==> config.mk <==
export PLATFORM = asap7
export DESIGN_NAME = d5m_stream_gen_flat
export DESIGN_NICKNAME = d
export VERILOG_FILES = /design/src/rtl/d5m_stream_gen_pkg.sv /design/src/rtl/d5m_stream_gen_if.sv /design/src/rtl/d5m_stream_gen_pix.sv /design/src/rtl/d5m_stream_gen.sv /design/src/flat_wrapper.sv
export SDC_FILE = /design/constraint.sdc
export NUM_CORES = 1
export LEC_CHECK = 0
export ABC_AREA = 0
export BUFFER_PORTS_ARGS = -buffer_cell BUFx4_ASAP7_75t_R
export CAP_MARGIN = 10
export CORE_AREA = 1 1 12 12.2
export CORNER = BC
export DETAILED_ROUTE_END_ITERATION = 16
export DIE_AREA = 0 0 13 13.2
export PLACE_DENSITY = 0.81
export SLEW_MARGIN = 40
export SYNTH_ARGS = -nofsm -noshare
export SYNTH_HDL_FRONTEND = slang
export SYNTH_SLANG_ARGS = --single-unit
==> constraint.sdc <==
# times in ps, capacitances in fF
create_clock -name clk -period 500 [get_ports clk]
set_input_delay 25 -clock clk [delete_from_list [all_inputs] [get_ports clk]]
set_output_delay 25 -clock clk [all_outputs]
set_load 2 [all_outputs]
==> src/rtl/d5m_stream_gen_pkg.sv <==
// d5m_stream_gen_pkg
//   Shared definitions for the D5M sensor-output emulator: FSM state
//   encoding, test-pattern codes, LFSR seed, colour-bar table and the
//   Bayer site helper used by the pattern datapath.
package d5m_stream_gen_pkg;

  typedef enum logic [2:0] {
    ST_IDLE,
    ST_FRONT,
    ST_LINE,
    ST_HBLANK,
    ST_BACK,
    ST_VBLANK
  } state_t;

  localparam logic [1:0] PAT_XRAMP = 2'd0;
  localparam logic [1:0] PAT_YRAMP = 2'd1;
  localparam logic [1:0] PAT_BARS  = 2'd2;
  localparam logic [1:0] PAT_LFSR  = 2'd3;

  localparam logic [15:0] LFSR_SEED = 16'hACE1;

  // Each entry is {R,G,B}; index 0 is the leftmost bar.
  // white, yellow, cyan, green, magenta, red, blue, black
  localparam logic [7:0][2:0] BAR_RGB = {
    3'b000, 3'b001, 3'b100, 3'b101, 3'b010, 3'b011, 3'b110, 3'b111
  };

  // Bayer 2x2 cell: G on the diagonal, R on even rows, B on odd rows.
  function automatic logic bayer_on(input logic [2:0] rgb,
                                    input logic       y_odd,
                                    input logic       x_odd);
    if (y_odd == x_odd) return rgb[1];
    else if (!y_odd)    return rgb[2];
    else                return rgb[0];
  endfunction

endpackage

==> src/rtl/d5m_stream_gen_if.sv <==
// d5m_stream_gen_if
//   D5M sensor pin bundle as seen by the capture path.
//   d5m_d    : 12-bit pixel data (0 whenever d5m_lval is low)
//   d5m_fval : frame valid
//   d5m_lval : line valid
//   master : driven by the emulator; slave : consumed by the capture logic.
interface d5m_stream_gen_if;
  logic [11:0] d5m_d;
  logic        d5m_fval;
  logic        d5m_lval;

  modport master (output d5m_d, d5m_fval, d5m_lval);
  modport slave  (input  d5m_d, d5m_fval, d5m_lval);
endinterface

==> src/rtl/d5m_stream_gen_pix.sv <==
// d5m_stream_gen_pix
//   Pattern datapath. Combinational pixel from the current X/Y/bar
//   position and the frame's latched pattern code; owns the LFSR.
//   Optional feature macro: D5M_STREAM_GEN_LFSR_EN (pattern 3 = LFSR;
//   without it pattern 3 is an X ramp and clk/rst_n/advance/reload
//   are not present).
//   Ports:
//     clk, rst_n : pixel clock, sync active-low reset (LFSR build only)
//     x, y       : position inside the active window
//     bar        : colour bar index 0..7
//     pattern    : latched pattern code
//     active     : high during LINE; pixel is 0 otherwise
//     advance    : step the LFSR after this cycle (LFSR build only)
//     reload     : load LFSR_SEED (LFSR build only)
//     pix        : 12-bit pixel value
module d5m_stream_gen_pix
  import d5m_stream_gen_pkg::*;
#(
  parameter int unsigned XW = 11,
  parameter int unsigned YW = 10
) (
`ifdef D5M_STREAM_GEN_LFSR_EN
  input  logic          clk,
  input  logic          rst_n,
  input  logic          advance,
  input  logic          reload,
`endif
  input  logic [XW-1:0] x,
  input  logic [YW-1:0] y,
  input  logic [2:0]    bar,
  input  logic [1:0]    pattern,
  input  logic          active,
  output logic [11:0]   pix
);

  logic [11:0] x12;
  logic [11:0] y12;

  assign x12 = 12'(x);
  assign y12 = 12'(y);

`ifdef D5M_STREAM_GEN_LFSR_EN
  logic [15:0] lfsr;

  // Right-shifting Fibonacci form; bits 0,2,3,5 are taps 16,14,13,11.
  always_ff @(posedge clk) begin
    if (!rst_n)       lfsr <= LFSR_SEED;
    else if (reload)  lfsr <= LFSR_SEED;
    else if (advance) lfsr <= {lfsr[0] ^ lfsr[2] ^ lfsr[3] ^ lfsr[5], lfsr[15:1]};
  end
`endif

  always_comb begin
    pix = '0;
    if (active) begin
      case (pattern)
        PAT_YRAMP: pix = y12;
        PAT_BARS:  pix = {12{bayer_on(BAR_RGB[bar], y[0], x[0])}};
`ifdef D5M_STREAM_GEN_LFSR_EN
        PAT_LFSR:  pix = lfsr[11:0];
`endif
        default:   pix = x12;
      endcase
    end
  end

endmodule

==> src/rtl/d5m_stream_gen.sv <==
// d5m_stream_gen
//   D5M sensor-output emulator: produces the pixel-clock-domain
//   D/FVAL/LVAL stream with programmable timing and test patterns.
//   Optional feature macro: D5M_STREAM_GEN_LFSR_EN (LFSR pattern 3).
//   Ports:
//     clk         : pixel clock, rising edge
//     rst_n       : synchronous active-low reset
//     start       : begin streaming when idle
//     stop        : finish at the next frame boundary (sticky)
//     pattern_sel : 0 X ramp, 1 Y ramp, 2 Bayer bars, 3 LFSR
//     d5m         : master side of the D5M pin bundle
//     busy        : high whenever not idle
//     frame_cnt   : completed frames (wraps)
module d5m_stream_gen
  import d5m_stream_gen_pkg::*;
#(
  parameter int unsigned H_ACTIVE = 1280,
  parameter int unsigned V_ACTIVE = 960,
  parameter int unsigned H_BLANK  = 384,
  parameter int unsigned F2L      = 8,
  parameter int unsigned L2F      = 8,
  parameter int unsigned V_BLANK  = 64
) (
  input  logic                    clk,
  input  logic                    rst_n,
  input  logic                    start,
  input  logic                    stop,
  input  logic [1:0]              pattern_sel,
  d5m_stream_gen_if.master        d5m,
  output logic                    busy,
  output logic [31:0]             frame_cnt
);

  localparam int unsigned M0    = (H_ACTIVE > H_BLANK) ? H_ACTIVE : H_BLANK;
  localparam int unsigned M1    = (F2L > L2F) ? F2L : L2F;
  localparam int unsigned M2    = (M0 > M1) ? M0 : M1;
  localparam int unsigned CMAX  = (M2 > V_BLANK) ? M2 : V_BLANK;
  localparam int unsigned CW    = $clog2(CMAX);
  localparam int unsigned XW    = $clog2(H_ACTIVE);
  localparam int unsigned YW    = $clog2(V_ACTIVE);
  localparam int unsigned BAR_W = H_ACTIVE / 8;
  localparam int unsigned BPW   = (BAR_W > 1) ? $clog2(BAR_W) : 1;

  localparam logic [CW-1:0]  F2L_LAST = CW'(F2L - 1);
  localparam logic [CW-1:0]  H_LAST   = CW'(H_ACTIVE - 1);
  localparam logic [CW-1:0]  HB_LAST  = CW'(H_BLANK - 1);
  localparam logic [CW-1:0]  L2F_LAST = CW'(L2F - 1);
  localparam logic [CW-1:0]  VB_LAST  = CW'(V_BLANK - 1);
  localparam logic [YW-1:0]  Y_LAST   = YW'(V_ACTIVE - 1);
  localparam logic [BPW-1:0] BAR_LAST = BPW'(BAR_W - 1);

  state_t         state;
  logic [CW-1:0]  cnt;       // phase counter; doubles as X during LINE
  logic [YW-1:0]  y;
  logic [2:0]     bar;
  logic [BPW-1:0] bar_pos;
  logic [1:0]     pat;
  logic           stop_req;
  logic           in_line;
  logic [11:0]    pix;

  assign in_line = (state == ST_LINE);

  d5m_stream_gen_pix #(
    .XW (XW),
    .YW (YW)
  ) u_pix (
`ifdef D5M_STREAM_GEN_LFSR_EN
    .clk     (clk),
    .rst_n   (rst_n),
    .advance (in_line),
    .reload  (state == ST_FRONT),
`endif
    .x       (cnt[XW-1:0]),
    .y       (y),
    .bar     (bar),
    .pattern (pat),
    .active  (in_line),
    .pix     (pix)
  );

  // Outputs are registered from the state held during the current cycle,
  // so d5m_d and d5m_lval come out of the same flop stage with no skew.
  always_ff @(posedge clk) begin
    if (!rst_n) begin
      state        <= ST_IDLE;
      cnt          <= '0;
      y            <= '0;
      bar          <= '0;
      bar_pos      <= '0;
      pat          <= '0;
      stop_req     <= 1'b0;
      frame_cnt    <= '0;
      busy         <= 1'b0;
      d5m.d5m_d    <= '0;
      d5m.d5m_fval <= 1'b0;
      d5m.d5m_lval <= 1'b0;
    end else begin
      d5m.d5m_d    <= pix;
      d5m.d5m_fval <= state inside {ST_FRONT, ST_LINE, ST_HBLANK, ST_BACK};
      d5m.d5m_lval <= in_line;
      busy         <= (state != ST_IDLE);

      if (stop && state != ST_IDLE) stop_req <= 1'b1;

      case (state)
        ST_IDLE: begin
          if (start) begin
            state <= ST_FRONT;
            cnt   <= '0;
            y     <= '0;
            pat   <= pattern_sel;
          end
        end
        ST_FRONT: begin
          if (cnt == F2L_LAST) begin
            state <= ST_LINE;
            cnt   <= '0;
          end else begin
            cnt <= cnt + 1'b1;
          end
        end
        ST_LINE: begin
          // bar and bar_pos wrap back to 0 exactly at the end of each line
          if (bar_pos == BAR_LAST) begin
            bar_pos <= '0;
            bar     <= bar + 1'b1;
          end else begin
            bar_pos <= bar_pos + 1'b1;
          end
          if (cnt == H_LAST) begin
            cnt   <= '0;
            state <= (y == Y_LAST) ? ST_BACK : ST_HBLANK;
          end else begin
            cnt <= cnt + 1'b1;
          end
        end
        ST_HBLANK: begin
          if (cnt == HB_LAST) begin
            state <= ST_LINE;
            cnt   <= '0;
            y     <= y + 1'b1;
          end else begin
            cnt <= cnt + 1'b1;
          end
        end
        ST_BACK: begin
          if (cnt == L2F_LAST) begin
            state     <= ST_VBLANK;
            cnt       <= '0;
            frame_cnt <= frame_cnt + 32'd1;
          end else begin
            cnt <= cnt + 1'b1;
          end
        end
        ST_VBLANK: begin
          if (cnt == VB_LAST) begin
            cnt <= '0;
            if (stop_req || stop) begin
              state    <= ST_IDLE;
              stop_req <= 1'b0;
            end else begin
              state <= ST_FRONT;
              y     <= '0;
              pat   <= pattern_sel;
            end
          end else begin
            cnt <= cnt + 1'b1;
          end
        end
        default: state <= ST_IDLE;
      endcase
    end
  end

endmodule

==> src/flat_wrapper.sv <==
// flat-port wrapper written by rule: the top's interface ports become plain ports
module d5m_stream_gen_flat import d5m_stream_gen_pkg::*;
#(
  parameter int unsigned H_ACTIVE = 1280,
  parameter int unsigned V_ACTIVE = 960,
  parameter int unsigned H_BLANK  = 384,
  parameter int unsigned F2L      = 8,
  parameter int unsigned L2F      = 8,
  parameter int unsigned V_BLANK  = 64
)
  (clk, rst_n, start, stop, pattern_sel, busy, frame_cnt, d5m_d5m_d, d5m_d5m_fval, d5m_d5m_lval);
  d5m_stream_gen_if d5m_i ();
  input  logic clk;
  input  logic rst_n;
  input  logic start;
  input  logic stop;
  input  logic [1:0] pattern_sel;
  output logic busy;
  output logic [31:0] frame_cnt;
  output wire logic [$bits(d5m_i.d5m_d)-1:0] d5m_d5m_d;
  output wire logic [$bits(d5m_i.d5m_fval)-1:0] d5m_d5m_fval;
  output wire logic [$bits(d5m_i.d5m_lval)-1:0] d5m_d5m_lval;
  assign d5m_d5m_d = d5m_i.d5m_d;
  assign d5m_d5m_fval = d5m_i.d5m_fval;
  assign d5m_d5m_lval = d5m_i.d5m_lval;
  d5m_stream_gen #(.H_ACTIVE(H_ACTIVE), .V_ACTIVE(V_ACTIVE), .H_BLANK(H_BLANK), .F2L(F2L), .L2F(L2F), .V_BLANK(V_BLANK)) u_core (.clk(clk), .rst_n(rst_n), .start(start), .stop(stop), .pattern_sel(pattern_sel), .d5m(d5m_i), .busy(busy), .frame_cnt(frame_cnt));
endmodule
After elaboration in Yosys (flattened, before gate mapping)
Memory sizes are Yosys's and may differ from the RTL's. A register that Yosys moved wholly into a read port is not among the register bits.
Cells that the tools add are included.
W data, S select, Z words.

cells by class
  add/subtract/negate cells = 5
  magnitude comparators = 1
  reductions and logical operators = 16
  eq/ne operators = 21
  multiplexer cells = 35

operators with widths
  kind                     number
  $mux W11                 5
  $pmux W11 S5             1
  $mux W10                 4
  $add A32 B1 Y32 const B  1
  $mux W3                  10
  $pmux W10 S3             1
  $pmux W12 S2             1
  $pmux W3 S6              1
  $ne A2 B2 Y1 const B     6
  $add A11 B1 Y11 const B  1
  $eq A11 B11 Y1 const B   1
  $eq A11 B3 Y1 const B    1
  $eq A11 B6 Y1 const B    1
  $eq A11 B9 Y1 const B    1
  $add A10 B1 Y10 const B  1
  $eq A10 B10 Y1 const B   1
  $add A8 B1 Y8 const B    1
  $eq A8 B8 Y1 const B     1
  $mux W8                  1
  $reduce_and A2 Y1        4
  $mux W1                  7
  $eq A3 B2 Y1 const B     2
  $eq A3 B3 Y1 const B     2
  $mux W2                  3
  19 further kinds         20

word-level totals
  output and inout bits = 47
  input bits = 6
  register bits after elaboration = 85
  logic and storage cells = 91
  memories = 1
  memory bits (read-only) = 24

memory list
  name             depth  bits a word  rd ports  clocked after memory_dff  write ports  RTL line                  text
  (no name shown)  8      3            1         1                         0            d5m_stream_gen_pix.sv:58  PAT_BARS: pix = {12{bayer_on(BAR_RGB[bar], y[0], x[0])}};

Logic depth before layout (Yosys ltp)
  depth in word-level cells = 6
  depth in mapped cells = 9
  gate-level depth less buffers = 6

Hierarchy
From an unflattened synthesis, not the netlist that was laid out.

unflattened totals
  cell total of the unflattened synthesis = 574
  area, all modules = 71.034 µm²

by module, submodules not included
  module              sequential area each (µm²)  area each (µm²)  cells each  instances
  d5m_stream_gen      24.786                      65.071           517         1
  d5m_stream_gen_pix  0.000                       5.963            57          1

Least setup slack after synthesis
No wires, ideal clock.

  path kind = reg-to-reg
  start point = register u_core.cnt[4]
  end point = register u_core.cnt[4]
  setup time = 10.1 ps
  arrival time = 243.4 ps
  clock period less this slack = 253.5 ps
  slack = 246.5 ps
  cell stages (with the launch flop) = 9
  buffers on the path = 2
  data required time = 489.9 ps
  cells stage by stage = DFFHQNx1 -> OR5x1 -> BUFx3 -> OR3x2 -> AO32x1 -> OR3x2 -> OA21x2 -> BUFx6f -> OA211x2

on the way
  longest elaborated chain between the ends = 3
  elaborated cells on any way between the ends = 10
  classes of those cells = add/sub (1); eq/ne (4); mux (5)

ends and longest elaborated chain
  item                                           RTL line               text
  from (decl)                                    d5m_stream_gen.sv:53   logic [CW-1:0] cnt;
  from (signal assigned)                         d5m_stream_gen.sv:120  cnt <= cnt + 1'b1;
  from (signal assigned)                         d5m_stream_gen.sv:135  cnt <= cnt + 1'b1;
  from (signal assigned)                         d5m_stream_gen.sv:144  cnt <= cnt + 1'b1;
  $add A11 B1 Y11, or another cell as far along  -
  $mux W11, on equally long branches             -
  $pmux W11 S5 *                                 d5m_stream_gen.sv:106  case (state)

Mark *: on every way between the ends. The rest lies on a longest branch, timed or not.
A chain may end at the register's enable or synchronous reset.

Final worst setup path
  start point = register u_core.state[1]
  end point = register u_core.frame_cnt[31]

on the way
  longest elaborated chain between the ends = 2

ends and longest elaborated chain
  item                                RTL line               text
  from (decl)                         d5m_stream_gen.sv:52   state_t state;
  from (signal assigned)              d5m_stream_gen.sv:133  state <= (y == Y_LAST) ? ST_BACK : ST_HBLANK;
  $eq A3 B3 Y1                        d5m_stream_gen.sv:106
  $reduce_and A2 Y1 (no source line)  -
  to (signal assigned)                d5m_stream_gen.sv:151  frame_cnt <= frame_cnt + 32'd1;
  to (decl)                           d5m_stream_gen.sv:31   output logic [31:0] frame_cnt

Every way passes these cells.

==> impl_results.md <==
- Outcome: complete, no violations
- Average size of a mapped cell: roughly 0.13 µm²
- Initial DRT Pass Iterations: 3
- Leading cell types in the layout, fill and taps excluded: DFFHQNx1, INVx1, BUFx4
- DRT iter0 DRCs: 170
- Dpl cells: 626
- Num ports: 53
- Clk_skew: 3.57 ps
- Antenna-violating nets left: 0
- CTS resizes: 0
- CP arrival: between 300 and 400 ps
- Logic pwr share: between 20% and 30%
- DR vias: approximately 4400
- Residual DRC count: 0
- RSZ-0062 raised after global routing: no
- Most common cell after layout, fill and taps aside: DFFHQNx1
- Layout net count: 563
- Worst min-delay path class: input pin to flop
- Leading area contributor after synthesis: DFFHQNx1
- Distinct cells, synth: 34
- Clock slew at reported path FFs: between 20 and 25 ps
- Pwr Density: between 9000 and 10000 nW/µm²
- CTS buffer count: 9
- ANT cells: 0
- Compound-Gate Fraction of Synth Area: about 17%
- Wire length on M4: a little over 90 µm
- Asr flop ratio synth: 0%
- Final instance area: between 70 and 80 µm²
- Flops & latches, synth: 88
- CTS tree: done
- CTS Root Cell: BUFx4
- Post-CTS Setup Bufs: 0
- Internal Pwr Total: approximately 0.00046 W
- M2 wire length: 419 µm
- Post-synthesis adder-cell area fraction: less than 1%
- Worst setup margin: 190 ps
- Synth Net Count: about 530
- Vias in the first global route: 4177
- F_max: 3.23 GHz
- IO Port Bufs: between 50 and 60
- Worst slew pin tran: approximately 150 ps
- Cell count after synthesis: between 500 and 600
- CP endpoint kind: flop
- MaxCap Viol Count: 0
- Final Cycle Share: 62.0%
- Floorplan die width: around 13 µm
- Rows: just over 40
- Top cell type's share of synthesized area: 39.5%
- Worst Path Required: 543 ps
- Latest clock arrival within the worst-skew pair: around 49 ps
- Vias per cell: 6.82
- Clock period minus worst slack: about 310 ps
- DP Area: about 70 µm²
- Initial Utilization: 53.6%
- Routability cong.: ~0.55
- Final count of negative-setup-slack endpoints: 0
- Sw Share: around 31%
- M3 wire len: around 530 µm
- Top layer used by detailed routing: M5
- Die Area: ~170 µm²
- Setup WS pre-CTS: between 150 and 200 ps
- GRT Total Usage: under 10%
- Sw Pwr: 0.000208 W
- Clock power share: between 20% and 30%
- DP Wirelength: 772 µm
- Reg power frac: 47.5%
- Synth Flop Type: DFFHQNx1
- CTS Buffer Depth: 2
- WL/cell: between 1.5 and 2 µm
- First-pass GRT wire length: 1.81 mm
- Largest net degree at the start of global routing: 78
- Fin. Hold Viols: 0
- WS Path Type: flop to flop
- Fraction of layout cells with a size suffix above 1: between 30% and 40%
- Post-synthesis simple-gate area fraction: a little under 30%
- Height of the chip: approximately 13 µm
- Final core utilization: 59.8%
- Synthesis-to-layout area growth: 11.7%
- Core area: approximately 120 µm²
- P_leak: around 47 nW
- Area contributors post-synth: DFFHQNx1, INVx1, AND3x1
- Ys Warns: 1
- H-tree depth: 3
- XOR/XNOR Fraction of Synth Area: around 5.7%
- CP startpoint kind: flop
- Seq/Total Area, Yosys: 39.5%
- CTS Sinks: 88
- Overflow after GRT: 0
- Relative slew slack: 54.2%
- CTS hold repair buffers: 2
- Final wirelength: ~1.1 mm
- Final Non-Filler Cells: 644
- Crit-path max FO: 23
- Main combinational cell family by area after synthesis: simple AND/OR/NAND/NOR gates
- Setup TNS: 0 ps
- Peak VDD IR: approximately 5300 µV
- Syn Std Cell Area: approximately 65 µm²
- Max Slew Vio Count: 0
-- logic make-up (layout without fill, tap and decap cells) --
group	count (synthesis)	in the layout
simple gates	204	204
compound gates	95	95
xor+xnor	23	23
flops	88	88
buf+inv	109	151
fa+ha+maj	1	1
-- power groups by stage --
stage	clock, W	combinational [W]	sequential, W
after floorplan	0	0.000175	0.000305
after global placement	0	0.000160	0.000327
after detailed placement	0	0.000162	0.000328
after CTS	0.000189	0.000163	0.000317
after global routing	0.000197	0.000171	0.000318
final	0.000187	0.000164	0.000317
-- sequential cells by signal, summed over array words and instances, names as in the netlist, named ones only --
| register | cells |
|---|---|
| u_core.bar | 3 |
| u_core.bar_pos | 8 |
| u_core.busy | 1 |
| u_core.cnt | 11 |
| u_core.d5m.d5m_d | 12 |
| u_core.d5m.d5m_fval | 1 |
| u_core.d5m.d5m_lval | 1 |
| u_core.frame_cnt | 32 |
| u_core.pat | 2 |
| u_core.state | 3 |
| u_core.stop_req | 1 |
| u_core.y | 10 |
-- layout make-up --
type,instances,area [µm²]
Clock inverter,4,0.394
Fill cell,632,48.7
Tap cell,82,2.39
Multi-Input combinational cell,323,33.5
Clock buffer,12,1.62
Timing Repair Buffer,54,5.45
Inverter,81,3.54
Sequential cell,88,25.7
-- synth_stat cells (2+ instances only) --
library cell  count
AND3x1           38
NOR2x1           19
AND2x2           32
OA211x2          15
OR3x2             2
OR4x1            14
AND5x1            5
DFFHQNx1         88
OAI21x1          17
AO221x1           4
BUFx2            21
OR2x2            14
XNOR2x2          15
AND4x1            3
INVx1            81
BUFx3             5
OAI22x1           6
AOI21x1           2
OA21x2           23
BUFx6f            2
XOR2x2            6
XNOR2x1           2
OR3x1            36
AO21x1           15
AO32x1           10
OR5x1            12
NAND2x1          26
-- worst max-delay path, cell delays in order (launching register included) --
cell,delay (ps)
DFFHQNx1,79
NAND2x1,24
OR2x2,31
OR5x1,80
OR5x1,50
OAI21x1,12
AND3x1,19
-- worst paths after layout --
| path | from | to | slack (ps) | cells past startpoint |
|---|---|---|---|---|
| hold / removal | pattern_sel[1] | u_core.pat[1] | 12 | 3 |
| setup / recovery | u_core.state[1] | u_core.frame_cnt[31] | 190 | 6 |
| setup reg to reg | u_core.state[1] | u_core.frame_cnt[31] | 190 | 6 |
| hold reg to reg | u_core.bar_pos[1] | u_core.bar_pos[1] | 45 | 2 |
-- through the flow --
stage                     hold slack, ps  total power (W)
after detailed placement            44.5         0.000490
final                               12.3         0.000667
after global placement              44.7         0.000488
after global routing                8.56         0.000686
after CTS                           10.4         0.000668
after floorplan                     32.1         0.000480
-- routing by layer --
metal  track usage, %  vias to the layer above
M1                  -                     1838
M2               17.5                     2332
M3               15.5                      185
M4               3.66                       34
M5               2.05                        0
M6                  0                        0
M7                  0                        -
No activity file was read; power rests on OpenSTA's default activity.
